File: src/rtl/friet_c_stream_out_arbiter_pkg.sv
// Shared definitions for the FRIET-C output stream arbiter.
// State encoding, requester indices and default widths.
package friet_c_stream_out_arbiter_pkg;

  typedef enum logic [1:0] {
    IDLE   = 2'b00,
    GRANT0 = 2'b01,
    GRANT1 = 2'b10
  } arb_state_e;

  localparam logic REQ0 = 1'b0;  // ciphertext requester
  localparam logic REQ1 = 1'b1;  // tag requester

  localparam int DIN_WIDTH_DEF      = 128;
  localparam int DIN_SIZE_WIDTH_DEF = 4;

endpackage

File: src/rtl/friet_c_stream_slot.sv
// Single-entry output slot: holds one beat (data, size, last, source) until
// the downstream buffer takes it. A load on the same cycle as a drain keeps
// the slot full with the new beat.
module friet_c_stream_slot
  import friet_c_stream_out_arbiter_pkg::*;
#(
  parameter int DIN_WIDTH      = DIN_WIDTH_DEF,
  parameter int DIN_SIZE_WIDTH = DIN_SIZE_WIDTH_DEF
) (
  input  logic                      clk,
  input  logic                      rst,
  input  logic                      load,
  input  logic [DIN_WIDTH-1:0]      load_data,
  input  logic [DIN_SIZE_WIDTH:0]   load_size,
  input  logic                      load_last,
  input  logic                      load_src,
  input  logic                      dout_ready,
  output logic [DIN_WIDTH-1:0]      dout,
  output logic [DIN_SIZE_WIDTH:0]   dout_size,
  output logic                      dout_last,
  output logic                      dout_valid,
  output logic                      dout_src
);

  // Slot register: load wins over drain; data fields only change on a load.
  always_ff @(posedge clk or negedge rst) begin
    if (!rst) begin
      dout       <= '0;
      dout_size  <= '0;
      dout_last  <= 1'b0;
      dout_valid <= 1'b0;
      dout_src   <= REQ0;
    end else if (load) begin
      dout       <= load_data;
      dout_size  <= load_size;
      dout_last  <= load_last;
      dout_valid <= 1'b1;
      dout_src   <= load_src;
    end else if (dout_ready) begin
      dout_valid <= 1'b0;
    end
  end

endmodule

File: src/rtl/friet_c_stream_out_arbiter.sv
// Two-requester packet arbiter in front of the FRIET-C output stream buffer.
// A grant is held for a whole packet; IDLE costs one arbitration bubble.
// Build option FRIET_ARB_FIXED_PRIORITY_EN: requester 0 always wins a tie;
// otherwise ties go round-robin against the last-served pointer.
module friet_c_stream_out_arbiter
  import friet_c_stream_out_arbiter_pkg::*;
#(
  parameter int DIN_WIDTH      = DIN_WIDTH_DEF,
  parameter int DIN_SIZE_WIDTH = DIN_SIZE_WIDTH_DEF
) (
  input  logic                      clk,
  input  logic                      rst,
  input  logic [DIN_WIDTH-1:0]      din0,
  input  logic [DIN_SIZE_WIDTH:0]   din0_size,
  input  logic                      din0_last,
  input  logic                      din0_valid,
  output logic                      din0_ready,
  input  logic [DIN_WIDTH-1:0]      din1,
  input  logic [DIN_SIZE_WIDTH:0]   din1_size,
  input  logic                      din1_last,
  input  logic                      din1_valid,
  output logic                      din1_ready,
  output logic [DIN_WIDTH-1:0]      dout,
  output logic [DIN_SIZE_WIDTH:0]   dout_size,
  output logic                      dout_last,
  output logic                      dout_valid,
  input  logic                      dout_ready,
  output logic                      dout_src,
  output logic                      busy
);

  arb_state_e state, state_nxt;
  logic       last_srv;
  logic       can_take;
  logic       win1;
  logic       acc0, acc1;

  // Slot can take a beat when empty or when it is draining this cycle.
  assign can_take = !dout_valid || dout_ready;
  assign acc0     = din0_valid && din0_ready;
  assign acc1     = din1_valid && din1_ready;
  assign busy     = (state != IDLE);

  // Arbitration winner, only consulted in IDLE with some request pending.
  always_comb begin
`ifdef FRIET_ARB_FIXED_PRIORITY_EN
    win1 = !din0_valid;
`else
    win1 = din1_valid && (!din0_valid || last_srv == REQ0);
`endif
  end

  // Next state and per-port ready; only the granted port may be ready.
  always_comb begin
    state_nxt  = state;
    din0_ready = 1'b0;
    din1_ready = 1'b0;
    case (state)
      IDLE: begin
        if (din0_valid || din1_valid)
          state_nxt = win1 ? GRANT1 : GRANT0;
      end
      GRANT0: begin
        din0_ready = can_take;
        if (din0_valid && can_take && din0_last) state_nxt = IDLE;
      end
      GRANT1: begin
        din1_ready = can_take;
        if (din1_valid && can_take && din1_last) state_nxt = IDLE;
      end
      default: state_nxt = IDLE;
    endcase
  end

  // State register and last-served pointer (updated on a packet's final beat).
  always_ff @(posedge clk or negedge rst) begin
    if (!rst) begin
      state    <= IDLE;
      last_srv <= REQ1;
    end else begin
      state <= state_nxt;
      if (acc0 && din0_last)      last_srv <= REQ0;
      else if (acc1 && din1_last) last_srv <= REQ1;
    end
  end

  friet_c_stream_slot #(
    .DIN_WIDTH      (DIN_WIDTH),
    .DIN_SIZE_WIDTH (DIN_SIZE_WIDTH)
  ) u_slot (
    .clk        (clk),
    .rst        (rst),
    .load       (acc0 || acc1),
    .load_data  (acc1 ? din1 : din0),
    .load_size  (acc1 ? din1_size : din0_size),
    .load_last  (acc1 ? din1_last : din0_last),
    .load_src   (acc1 ? REQ1 : REQ0),
    .dout_ready (dout_ready),
    .dout       (dout),
    .dout_size  (dout_size),
    .dout_last  (dout_last),
    .dout_valid (dout_valid),
    .dout_src   (dout_src)
  );

endmodule

File: config.mk
export PLATFORM = ihp-sg13g2
export DESIGN_NAME = friet_c_stream_out_arbiter
export DESIGN_NICKNAME = d
export VERILOG_FILES = /design/src/rtl/friet_c_stream_out_arbiter_pkg.sv /design/src/rtl/friet_c_stream_slot.sv /design/src/rtl/friet_c_stream_out_arbiter.sv
export SDC_FILE = /design/constraint.sdc
export NUM_CORES = 1
export LEC_CHECK = 0
export BUFFER_PORTS_ARGS = -buffer_cell sg13g2_buf_2
export CAP_MARGIN = 20
export CORE_MARGIN = 24
export CORE_UTILIZATION = 51
export DETAILED_ROUTE_END_ITERATION = 10
export GPL_ROUTABILITY_DRIVEN = 0
export PLACE_DENSITY = 0.84
export SLEW_MARGIN = 25
export SYNTH_ARGS = -nofsm -noshare
export SYNTH_HDL_FRONTEND = slang
export SYNTH_SLANG_ARGS = --single-unit
File: constraint.sdc
create_clock -name clk -period 1.77 [get_ports clk]
set_input_delay 0.177 -clock clk [delete_from_list [all_inputs] [get_ports clk]]
set_output_delay 0.177 -clock clk [all_outputs]
set_load 0.03 [all_outputs]
# --- Word-level counts from Yosys, hierarchy flattened ---
# Index checks and enable logic that the tools add are counted.
# Widths: inputs -> output; s select.
op_classes:
  eq_ne: 5
  muxes: 15
  bitwise_logic: 1
  n_reduce_logical: 20
ops:
  columns: ["cell", "count"]
  rows:
  - ["$mux 128", 1]
  - ["$logic_and 1x1->1", 9]
  - ["$mux 1", 8]
  - ["$mux 2", 4]
  - ["$ne 2x2->1 const B", 3]
  - ["$pmux 2 s3", 1]
  - ["$reduce_bool 2->1", 3]
  - ["$mux 5", 1]
  - ["$logic_or 1x1->1", 4]
  - ["$reduce_and 3->1", 1]
  - ["$eq 2x1->1 const B", 1]
  - ["$eq 2x2->1 const B", 1]
  - ["$logic_not 1->1", 2]
  - ["$logic_not 2->1", 1]
  - ["$not 1->1", 1]
word_totals:
  reg_bits: 139
  output_inout_bits: 139
  elab_cells: 48

# --- Depth between registers and ports, before layout ---
# Gate-level depths: netlist of run 1.
logic_depth:
  depth_word: 7
  depth_mapped: 8
  mapped_depth_nobuf: 4

# --- By module ---
# From an unflattened synthesis of run 1, not the netlist that was laid out.
hier_totals:
  cells_unflattened: 462
  area_unflattened_um2: 12677.2
by_module_without_submodules:
  columns: ["mod", "n_inst", "cells_each", "area_per_inst_um2", "seq_area_each_um2"]
  rows:
  - ["friet_c_stream_slot", 1, 288, 9625.4, 6662.5]
  - ["friet_c_stream_out_arbiter", 1, 174, 3051.8, 147.0]

# --- Worst setup path after synthesis of run 1 ---
# OpenSTA, ideal clock, no wires.
synth_path:
  path_type: "reg-to-reg"
  start: "reg state[0]"
  end: "reg u_slot.dout[16]"
  arrival_ns: 0.949
  t_required_ns: 1.648
  slack_ns: 0.698
  stages_incl_launch_ff: 9
  n_path_buf: 4
  cell_sequence: "dfrbpq_1 buf_8 nor2b_2 nand2_1 a21oi_2 buf_8 buf_16 buf_16 mux2_1"
synth_via:
  elab_chain_len: 4
  word_cells_on_any_way: 8
  cone_classes: "eq/ne: 2; mux: 3; reduce/logical: 3"
synth_lines:
  columns: ["element", "line_no", "rtl"]
  rows:
  - ["start, declared", "friet_c_stream_out_arbiter.sv:32", "arb_state_e state, state_nxt;"]
  - ["start signal, assigned", "friet_c_stream_out_arbiter.sv:81", "state <= state_nxt;"]
  - ["$eq 2x2->1 or $eq 2x1->1 (tied branches)", "friet_c_stream_out_arbiter.sv:58", "case (state)"]
  - ["$mux 1", "friet_c_stream_out_arbiter.sv:58", null]
  - ["$logic_and 1x1->1, on equally long branches", "friet_c_stream_out_arbiter.sv:41, friet_c_stream_out_arbiter.sv:40", null]
  - ["$mux 128 or $logic_or 1x1->1 (tied branches)", "friet_c_stream_out_arbiter.sv:94, friet_c_stream_out_arbiter.sv:93", null]
  - ["end signal, assigned", "friet_c_stream_slot.sv:34", "dout <= load_data;"]
  - ["end, declared", "friet_c_stream_slot.sv:18", "output logic [DIN_WIDTH-1:0] dout,"]
# Several ways; a longest one is shown, not always the timed one.
# A chain may end at the register's enable or synchronous reset.

# --- Worst setup path in the final report of run 1 ---
layout_path:
  start: "reg state[0]"
  end: "reg u_slot.dout[123]"
# The elaborated chain is that of the path after synthesis.

==> out/qor.csv, run 1 <==
stage,metric,value,unit
clock_network,path_clk_slew,20,ps
worst_hold_path,hold_class,in2reg,
die,nWellTaps,0,
routing,wire_per_inst,34.90,µm
setup_path,cp-end-kind,register,
synth,ys_warn_count,1,
sta,finalSetupTns,0,ps
routing,post_drt_via_cell_ratio,5.436,
sta,finalHoldViolations,0,
synth,synthTopCellsByArea,"dfrbpq_1, mux2_1, buf_16, buf_8, buf_4",
cells_and_area,final_area,17870,µm²
power_and_ir_drop,power.internal,11.90,mW
die,die_area,42360,µm²
power_and_ir_drop,powerDensity,928.4,nW/µm²
clock_network,numCtsBuffers,49,
setup_path,worstPathMaxFanout,8,
cells_and_area,diodes,0,
grt,grt_pass1_vias,6062,
setup_path,startpoint_type,register,
power_and_ir_drop,p_leak,582.6,nW
routing,drc,0,
sta,fin_crit,1428,ps
sta,period_share,80.69,%
clock_network,h-tree-depth,5,
sta,finalSetupViolCount,0,
synth,synth_top_area_cell,dfrbpq_1,
sta,max_slew.worst_pin.slew,244.1,ps
clock_network,cts_setup_buffers,0,
clock_network,root_buffer,buf_8,
placed_design,dpl.hpwl,28.97,mm
routing,vias,5360,
setup_path,arrival,1660,ps
die,fp-row-count,41,
sta,slew_viol_final,0,
power_and_ir_drop,p_sw_share,28.28,%
grt,grt_pass1_wl,47.36,mm
clock_network,clk_latency,350,ps
clock_network,cts_tree,built,
setup_path,crit_path_start,state[0],
placed_design,placed_area,16260,µm²
placed_design,numPortBuffers,411,
grt,grt.overflow.total,0,
clock_network,clkSinkCount,139,
setup_path,crit_type,reg2reg,
setup_path,slowest_stage,buf_1,
run,cap_violations,0,
clock_network,cts_hold_buf,1,
setup_path,r2r_start,state[0],
die,ios,412,
synth,ys.flop_type,dfrbpq_1,
power_and_ir_drop,seq_power_share,42.2,%
synth,synth.cell_area,12700,µm²
setup_path,critPathTopFamily,buffers and inverters,
sta,relSlewSlack,90.26,%
setup_path,cp_cell_sequence,nand3b_1 > buf_2 > buf_1 > buf_1 > mux2_1 > mux2_1,
synth,yosysTopAreaCellShare,53.61,%
routing,firstDrtPassIters,4,
routing,antenna_left,0,
grt,antenna_found_initial,0,
die,die_w,205.8,µm
power_and_ir_drop,p_clk_share,22.9,%
setup_path,cpPeakStageDelay,260,ps
cells_and_area,nets,1250,
setup_path,required,2000,ps
die,fp.coreArea,24400,µm²
clock_network,clockBufferDepth,3,
setup_path,r2r_slack,340,ps
synth,synth.distinct_cells,23,
worst_hold_path,min_from,din0_valid,
synth,synth_common_cells,"mux2_1, dfrbpq_1, buf_16, buf_4, buf_8",
grt,grtUsageTotal,10.24,%
routing,wl,34.42,mm
grt,grt_max_degree,17,
sta,drv_fanout,1,
power_and_ir_drop,max-vdd-ir-drop,13.33,mV
run_status,violations,max-fanout violations,
synth,avgSynthCellArea,27.25,µm²
routing,drt_iter0_drc,169,
die,fp.dieH,205.8,µm
synth,ys_seq_area_share,53.61,%
synth,synth-seq-cells,139,
sta,finClkSkew,4.698,ps
power_and_ir_drop,power.switching,4.692,mW
run_status,status,"finished, violations left",
sta,rsz0062_at_grt,no,
power_and_ir_drop,pwr-share-comb,34.9,%
cells_and_area,area_delta_synth_final,40.71,%
synth,syn_nets,739,
cells_and_area,drive_gt1_share,47.67,%
clock_network,cts_resized,0,
setup_path,worst-path-buf-inv,3,
sta,clock.fmax,700.1,MHz
synth,synth_cells,466,
die,initial_core_util,52.05,%
synth,yosysMostFrequentCell,mux2_1,
-- registers in the layout (all words and copies together), names as in the netlist --
name,flops
u_slot.dout_size,5
u_slot.dout_src,1
u_slot.dout_valid,1
last_srv,1
u_slot.dout,128
state,2
u_slot.dout_last,1
-- cell type report --
class	instances	area, µm²
Fill cell	998	6528
Inverter	3	16.33
Sequential cell	139	6809
Clock buffer	49	1504
Multi-Input combinational cell	292	5098
Timing Repair Buffer	492	4384
Clock inverter	11	59.88
-- through the flow --
stage / instances / setup WS, ps / power, mW / util (%) / hold slack, ps
finish: 986 / 341.7 / 16.59 / 73.25 / 56.81
global route: 986 / 252.0 / 17.21 / 73.25 / 47.59
CTS: 984 / 341.6 / 16.69 / 73.11 / 2.575
detailed placement: 923 / 340.3 / 12.85 / 66.63 / 307.1
global placement: 923 / 387.3 / 12.75 / 66.63 / 303.2
floorplan: 466 / 698.4 / 11.10 / - / 274.0
-- final timing paths --
kind,to,cells after the start
setup reg to reg,u_slot.dout[123],6
max in group asynchronous,u_slot.dout[101],4
hold / removal,state[0],3
hold reg to reg,u_slot.dout[117],1
min in group asynchronous,u_slot.dout[92],1
setup / recovery,u_slot.dout[123],6
-- worst reg2reg max path, stage by stage (launching register included) --
cell	delay, ps
dfrbpq_1	230
nand3b_1	120
buf_2	140
buf_1	210
buf_1	260
mux2_1	230
mux2_1	130
-- power groups by stage --
stage	clock [mW]	combinational (mW)	sequential, mW
after floorplan	0	2.75	8.34
after global placement	0	5.77	6.98
after detailed placement	0	5.85	7.00
after CTS	3.83	5.84	7.01
after global routing	3.98	6.11	7.13
final	3.80	5.79	6.99
-- cell families (layout without fill, tap and decap cells) --
kind of cell	Yosys count	after routing	synth area share [%]
AO/OA/AOI/OAI	6	6	0.5426
buffers and inverters	35	555	6.243
AND/OR/NAND/NOR	18	18	1.314
multiplexers	268	268	38.29
flip-flops	139	139	53.61
-- metal layers --
metal / vias to the layer above / routed length [µm] / share of wire (%) / GRT usage (%)
Metal5: - / 0 / 0 / 0
Metal4: 0 / 227 / 0.66 / 0
Metal3: 34 / 18100 / 53 / 19.48
Metal2: 2483 / 16090 / 47 / 21.58
Metal1: 2843 / - / - / -
-- cells in the final DEF (no fill, tap or decap), drive strengths merged --
cell         Yosys  layout
buf             32     538
mux2           268     268
dfrbpq         139     139
inv              3      14
nand3            3       3
nand2            3       3
dlygate4sd3      0       3
nor2b            3       3
nor3             2       2
nor2             2       2
a21o             2       2
a21oi            2       2
or2              1       1
nand2b           1       1
and2             1       1
nand3b           1       1
and4             1       1
a22oi            1       1
o21ai            1       1
(Power assumes the default switching activity.)
==> run 2, diff against run 1 <==
- CORE_UTILIZATION: 51 -> 47
- PLACE_DENSITY: 0.84 -> 0.78
- clock period: 1.77 -> 1.4 ns (I/O delays scaled with it)
==> run 2 against run 1 <==
The run still ends with max-fanout violations unresolved. Sequential share of layout area is 0.39 points lower. Clock power is 27% higher. Clock-buffer cell count is the same. Routed wire length increased by 4.3%. Sequential power is 27% higher. Hold slack got worse by 29 ps. First-iteration DRC count increased by 80%. Core utilization shrank 4.0 points. Final cell count is 0.20% lower. Largest power group unchanged. Highest routed layer unchanged.
==> out/qor.csv, run 2 (synthesis results as in run 1) <==
stage,metric,value,unit,change
run_status,status,"finished, violations left",,
run_status,violations,max-fanout violations,,
sta,rsz0062_at_grt,no,,
grt,grtUsageTotal,10.23,%,about the same
die,fp.coreArea,26060,µm²,+6.8%
clock_network,clkSinkCount,139,,unchanged
sta,slew_viol_final,0,,unchanged
grt,grt.overflow.total,0,,unchanged
power_and_ir_drop,p_leak,678.1,nW,+16%
setup_path,required,1640,ps,-360 ps
die,nWellTaps,0,,unchanged
clock_network,h-tree-depth,5,,unchanged
clock_network,root_buffer,buf_8,,
die,fp-row-count,42,,+2.4%
setup_path,cp-end-kind,register,,
cells_and_area,regMostFlops,u_slot.dout,,
power_and_ir_drop,powerDensity,1178,nW/µm²,+27%
routing,firstDrtPassIters,4,,unchanged
sta,finalSetupTns,0,ps,unchanged
die,ios,412,,unchanged
routing,wire_per_inst,36.48,µm,+4.5%
clock_network,clk_latency,360,ps,about the same
clock_network,cts_tree,built,,
sta,finClkSkew,3.560,ps,-1.138 ps
die,die_area,45110,µm²,+6.5%
routing,wl,35.89,mm,+4.3%
placed_design,numPortBuffers,411,,unchanged
clock_network,path_clk_slew,30,ps,about the same
cells_and_area,final_common_cell,buf_2,,
routing,drt_iter0_drc,305,,+80%
sta,period_share,94.41,%,+14 points
routing,drc,0,,unchanged
sta,fin_crit,1322,ps,-106.6 ps
grt,antenna_found_initial,0,,unchanged
clock_network,clockBufferDepth,3,,unchanged
cells_and_area,diodes,0,,unchanged
run,cap_violations,0,,unchanged
die,initial_core_util,48.73,%,-3.3 points
sta,finalSetupViolCount,0,,unchanged
cells_and_area,area_delta_synth_final,42.16,%,
setup_path,worstRegToRegCells,6,,unchanged
cells_and_area,drive_gt1_share,50.20,%,+2.5 points
grt,grt_pass1_vias,6216,,+2.5%
placed_design,dpl.hpwl,30.35,mm,+4.8%
setup_path,arrival,1560,ps,-100 ps
cells_and_area,layout_common_cells,"buf_2, mux2_1, dfrbpq_1, buf_1, buf_8",,
sta,max_slew.worst_pin.slew,295.2,ps,+51.05 ps
routing,post_drt_via_cell_ratio,5.574,,+2.5%
grt,grt_max_degree,17,,unchanged
cells_and_area,largest_reg_flops,128,,unchanged
cells_and_area,fin_util,69.28,%,-4.0 points
setup_path,crit_type,reg2reg,,
power_and_ir_drop,max-vdd-ir-drop,8.072,mV,-39%
clock_network,numCtsBuffers,49,,unchanged
worst_hold_path,hold_class,in2reg,,
setup_path,startpoint_type,register,,
sta,drv_fanout,1,,unchanged
worst_hold_path,hold_depth,3,,unchanged
cells_and_area,nets,1248,,-0.16%
sta,relSlewSlack,88.23,%,-2.0 points
grt,grt_pass1_wl,50.46,mm,+6.6%
sta,clock.fmax,756.6,MHz,+8.1%
cells_and_area,reg_top3,"u_slot.dout: 128 flops, u_slot.dout_size: 5 flops, state: 2 flops",,
sta,finalHoldViolations,0,,unchanged
sta,setup_ws,78.31,ps,-263.4 ps
routing,vias,5485,,+2.3%
placed_design,pre_cts_ws,55.79,ps,-284.5 ps
routing,antenna_left,0,,unchanged
die,die_w,212.4,µm,+3.2%
setup_path,worstPathMaxFanout,8,,unchanged
die,fp.dieH,212.4,µm,+3.2%
[run 2: power breakdown]
part           internal (mW)  total [mW]  switching, mW
clock                   3.40        4.81           1.41
combinational           3.65        7.58           3.93
sequential              8.18        8.87          0.688
total                   15.2        21.3           6.03
[run 2: area by class of cell]
cell class / count / area (µm²)
fillers: 1115 / 8007
flip-flops and latches: 139 / 6809
multi-input cells: 292 / 5098
repair buffers: 490 / 4567
clock buffers: 49 / 1504
clock inverters: 11 / 59.88
inverters: 3 / 16.33
[run 2: worst paths after layout]
kind                                    end  slack (ps)       startpoint
max in group asynchronous  u_slot.dout[117]         860              rst
max reg2reg                 u_slot.dout[55]          80         state[0]
min in group asynchronous   u_slot.dout[64]         160              rst
min                                last_srv          30        din1_last
min reg2reg                 u_slot.dout[86]         310  u_slot.dout[86]
max                         u_slot.dout[55]          80         state[0]
[run 2: metrics by stage]
stage	instances	power, mW	instance area, µm²	hold WS [ps]
3_5_place_dp	920	16.50	16430	308.8
6_report	984	21.26	18060	27.54
4_1_cts	983	21.39	18040	7.990
5_1_grt	984	22.09	18060	20.37
3_3_place_gp	920	16.32	16430	297.6
2_1_floorplan	466	14.03	12700	237.0
[run 2: worst max-delay path, cell delays in order, from the launching register on]
cell and delay (ps):
dfrbpq_1 230, nand3b_1 130, buf_4 150, buf_4 130, buf_1 220, mux2_1 220, mux2_1 120
[run 2: metal layers]
| layer | share of wire (%) | global-route usage (%) | wire [µm] | vias up |
|---|---|---|---|---|
| Metal1 | - | - | - | 2841 |
| Metal5 | 0 | 0 | 0 | - |
| Metal2 | 49 | 22.96 | 17510 | 2581 |
| Metal4 | 1.3 | 0.1847 | 466 | 0 |
| Metal3 | 50 | 18.24 | 17920 | 63 |
[run 2: what timing repair did]
action,CTS,global route
gates resized for setup,0,2
setup endpoints to repair,0,17
hold buffers,3,0
endpoints found under the hold margin,3,0
setup buffers,0,1
==> run 3, diff against run 2 <==
- ABC_AREA: default -> 1
- CORE_UTILIZATION: 47 -> 50
==> run 3 against run 2 <==
The flow still finishes with violations (max-fanout violations). Clock power barely moved. Area after synthesis rose by 24%. Core utilization shrank 1.2 points. Power up 0.97%. Cell area rose by 16%. Largest cell class unchanged. Worst setup slack improved by 5.1 ps.
==> out/qor.csv, run 3 <==
stage,metric,value,unit,change
routing,antenna_left,0,,unchanged
synth,synthTopCellsByArea,"dfrbpq_1, nand3_1, nand2_1, inv_1, nand2_2",,
sta,fin_crit,1317,ps,-5.114 ps
die,nWellTaps,0,,unchanged
grt,grtUsageTotal,11.35,%,+1.1 points
placed_design,numPortBuffers,411,,unchanged
grt,grt_pass1_vias,9366,,+51%
setup_path,worstPathMaxFanout,8,,unchanged
synth,synth-seq-cells,139,,unchanged
cells_and_area,multi_input_area,5868,µm²,+15%
cells_and_area,final-seq-area,6811,µm²,about the same
synth,avgSynthCellArea,13.25,µm²,-51%
synth,yosysMostFrequentCell,nand2_1,,
synth,ys.flop_type,dfrbpq_1,,
routing,vias,9037,,+65%
sta,period_share,94.04,%,-0.37 points
synth,synth_common_cells,"nand2_1, inv_1, nand3_1, dfrbpq_1, nand2_2",,
synth,syn_nets,1457,,+97%
power_and_ir_drop,p_leak,765.7,nW,+13%
die,die_area,50690,µm²,+12%
synth,synth.cell_area,15690,µm²,+24%
clock_network,clockBufferDepth,3,,unchanged
setup_path,startpoint_type,register,,
cells_and_area,final_common_cell,buf_2,,
setup_path,cp-end-kind,output pin,,
clock_network,root_buffer,buf_8,,
clock_network,clk_latency,370,ps,about the same
sta,max_slew.worst_pin.slew,237.9,ps,-57.28 ps
placed_design,place_inst,1673,,+82%
routing,wl,44.53,mm,+24%
die,fp-row-count,46,,+9.5%
die,fp.coreArea,30800,µm²,+18%
routing,firstDrtPassIters,4,,unchanged
sta,relSlewSlack,90.51,%,+2.3 points
cells_and_area,layout_common_cells,"buf_2, nand2_1, inv_1, nand3_1, dfrbpq_1",,
synth,ys_warn_count,1,,unchanged
clock_network,clkSinkCount,139,,unchanged
placed_design,pre_cts_ws,153.0,ps,+97.22 ps
placed_design,dpl.hpwl,37.21,mm,+23%
routing,wire_per_inst,25.64,µm,-30%
cells_and_area,area_delta_synth_final,33.71,%,
sta,setup_ws,83.43,ps,+5.114 ps
grt,antenna_found_initial,0,,unchanged
grt,grt_max_degree,17,,unchanged
sta,finClkSkew,6.934,ps,+3.374 ps
sta,drv_fanout,1,,unchanged
synth,synth_cells,1184,,+150%
run_status,violations,max-fanout violations,,
grt,grt_pass1_wl,65.75,mm,+30%
die,die_w,225.2,µm,+6.0%
die,ios,412,,unchanged
clock_network,cts_setup_buffers,0,,unchanged
setup_path,crit_type,reg2out,,
power_and_ir_drop,finalPower,21.47,mW,+0.97%
cells_and_area,largest_reg_flops,128,,unchanged
synth,yosysTopAreaCellShare,43.40,%,-10 points
die,initial_core_util,50.95,%,+2.2 points
die,fp.dieH,225.2,µm,+6.0%
sta,slew_viol_final,0,,unchanged
cells_and_area,regMostFlops,u_slot.dout,,
cells_and_area,reg_top3,"u_slot.dout: 128 flops, u_slot.dout_size: 5 flops, state: 2 flops",,
clock_network,h-tree-depth,5,,unchanged
synth,synth_top_area_cell,dfrbpq_1,,
power_and_ir_drop,max-vdd-ir-drop,16.64,mV,+110%
clock_network,cts_tree,built,,
clock_network,numCtsBuffers,49,,unchanged
routing,post_drt_via_cell_ratio,5.203,,-6.7%
power_and_ir_drop,powerDensity,1023,nW/µm²,-13%
grt,grt.overflow.total,0,,unchanged
clock_network,path_clk_slew,30,ps,about the same
cells_and_area,diodes,0,,unchanged
routing,drt_iter0_drc,412,,+35%
run_status,status,"finished, violations left",,
cells_and_area,post_layout_nonfiller_instances,1737,,+77%
synth,synth.distinct_cells,19,,-17%
setup_path,arrival,1180,ps,-380 ps
cells_and_area,nFillCells,1572,,+41%
setup_path,required,1260,ps,-380 ps
sta,clock.fmax,759.5,MHz,+0.39%
cells_and_area,drive_gt1_share,34.31,%,-16 points
worst_hold_path,hold_class,in2reg,,
cells_and_area,nets,2001,,+60%
sta,finalHoldViolations,0,,unchanged
synth,ys_seq_area_share,43.40,%,-10 points
sta,finalSetupViolCount,0,,unchanged
run,cap_violations,0,,unchanged
routing,drc,0,,unchanged
run 3: cell types whose count changed after synthesis, sizes merged, moves of 2 or more:
cell	before	now
buf	32	75
inv	3	275
mux2	268	0
nand2	3	407
nand3	3	271
nor2	2	8
nor2b	3	0
o21ai	1	3
run 3: cell families (layout without fill, tap and decap cells):
group                  Yosys count  after routing  share of synthesized area, %
buffers and inverters          350            903                         19.28
AO/OA/AOI/OAI                    6              6                        0.3700
flip-flops                     139            139                         43.40
AND/OR/NAND/NOR                689            689                         36.96
run 3: cell type report:
cell class	count	area share, %
Sequential cell	139	32.47
Multi-Input combinational cell	695	27.97
Clock buffer	49	7.169
Clock inverter	11	0.2854
Inverter	275	7.221
Timing Repair Buffer	568	24.89
run 3: where the power goes:
| group | internal, mW | switching [mW] |
|---|---|---|
| clock network | 3.41 | 1.44 |
| registers | 8.06 | 0.725 |
| logic | 2.84 | 5.00 |
| total | 14.3 | 7.16 |
run 3: path summary, 6_finish.rpt:
path                                  from               end  slack, ps  depth (start not counted)
max                               state[0]        din1_ready         80                          7
min                              din0[108]  u_slot.dout[108]         30                          5
max reg2reg                       state[1]   u_slot.dout[62]        130                         10
min reg2reg                u_slot.dout[33]   u_slot.dout[33]        290                          2
max in group asynchronous              rst   u_slot.dout[43]        850                          3
min in group asynchronous              rst  u_slot.dout[108]         60                          1
run 3: repair_timing:
action                                  4_1_cts  5_1_grt
endpoints found under the setup margin        1        1
endpoints found under the hold margin         2        0
resized for setup                             2        4
hold buffers                                  4        0
run 3: layer usage:
| metal | up-vias | part of all wire [%] | track usage (%) | wire, µm |
|---|---|---|---|---|
| Metal1 | 4746 | - | - | - |
| Metal3 | 225 | 47 | 19.39 | 21110 |
| Metal2 | 4062 | 50 | 26.59 | 22200 |
| Metal5 | - | 0.038 | 0 | 17 |
| Metal4 | 4 | 2.7 | 0.1376 | 1212 |
run 3: stage by stage:
step           cell area (µm²)  TNS (ps)  hold slack [ps]  util [%]
5_1_grt                  20980    -5.077            9.408     68.12
3_5_place_dp             19330         0            282.6     62.75
6_report                 20980         0            26.38     68.12
3_3_place_gp             19330         0            280.9     62.75
2_1_floorplan            15690         0            237.0         -
4_1_cts                  20970         0            4.129     68.08
run 3: worst max-delay path, stage by stage (launching register included):
cell and delay (ps):
dfrbpq_2 200, inv_4 40, nand2_2 60, nor2_2 80, buf_8 110, buf_4 110
buf_1 100, buf_4 120
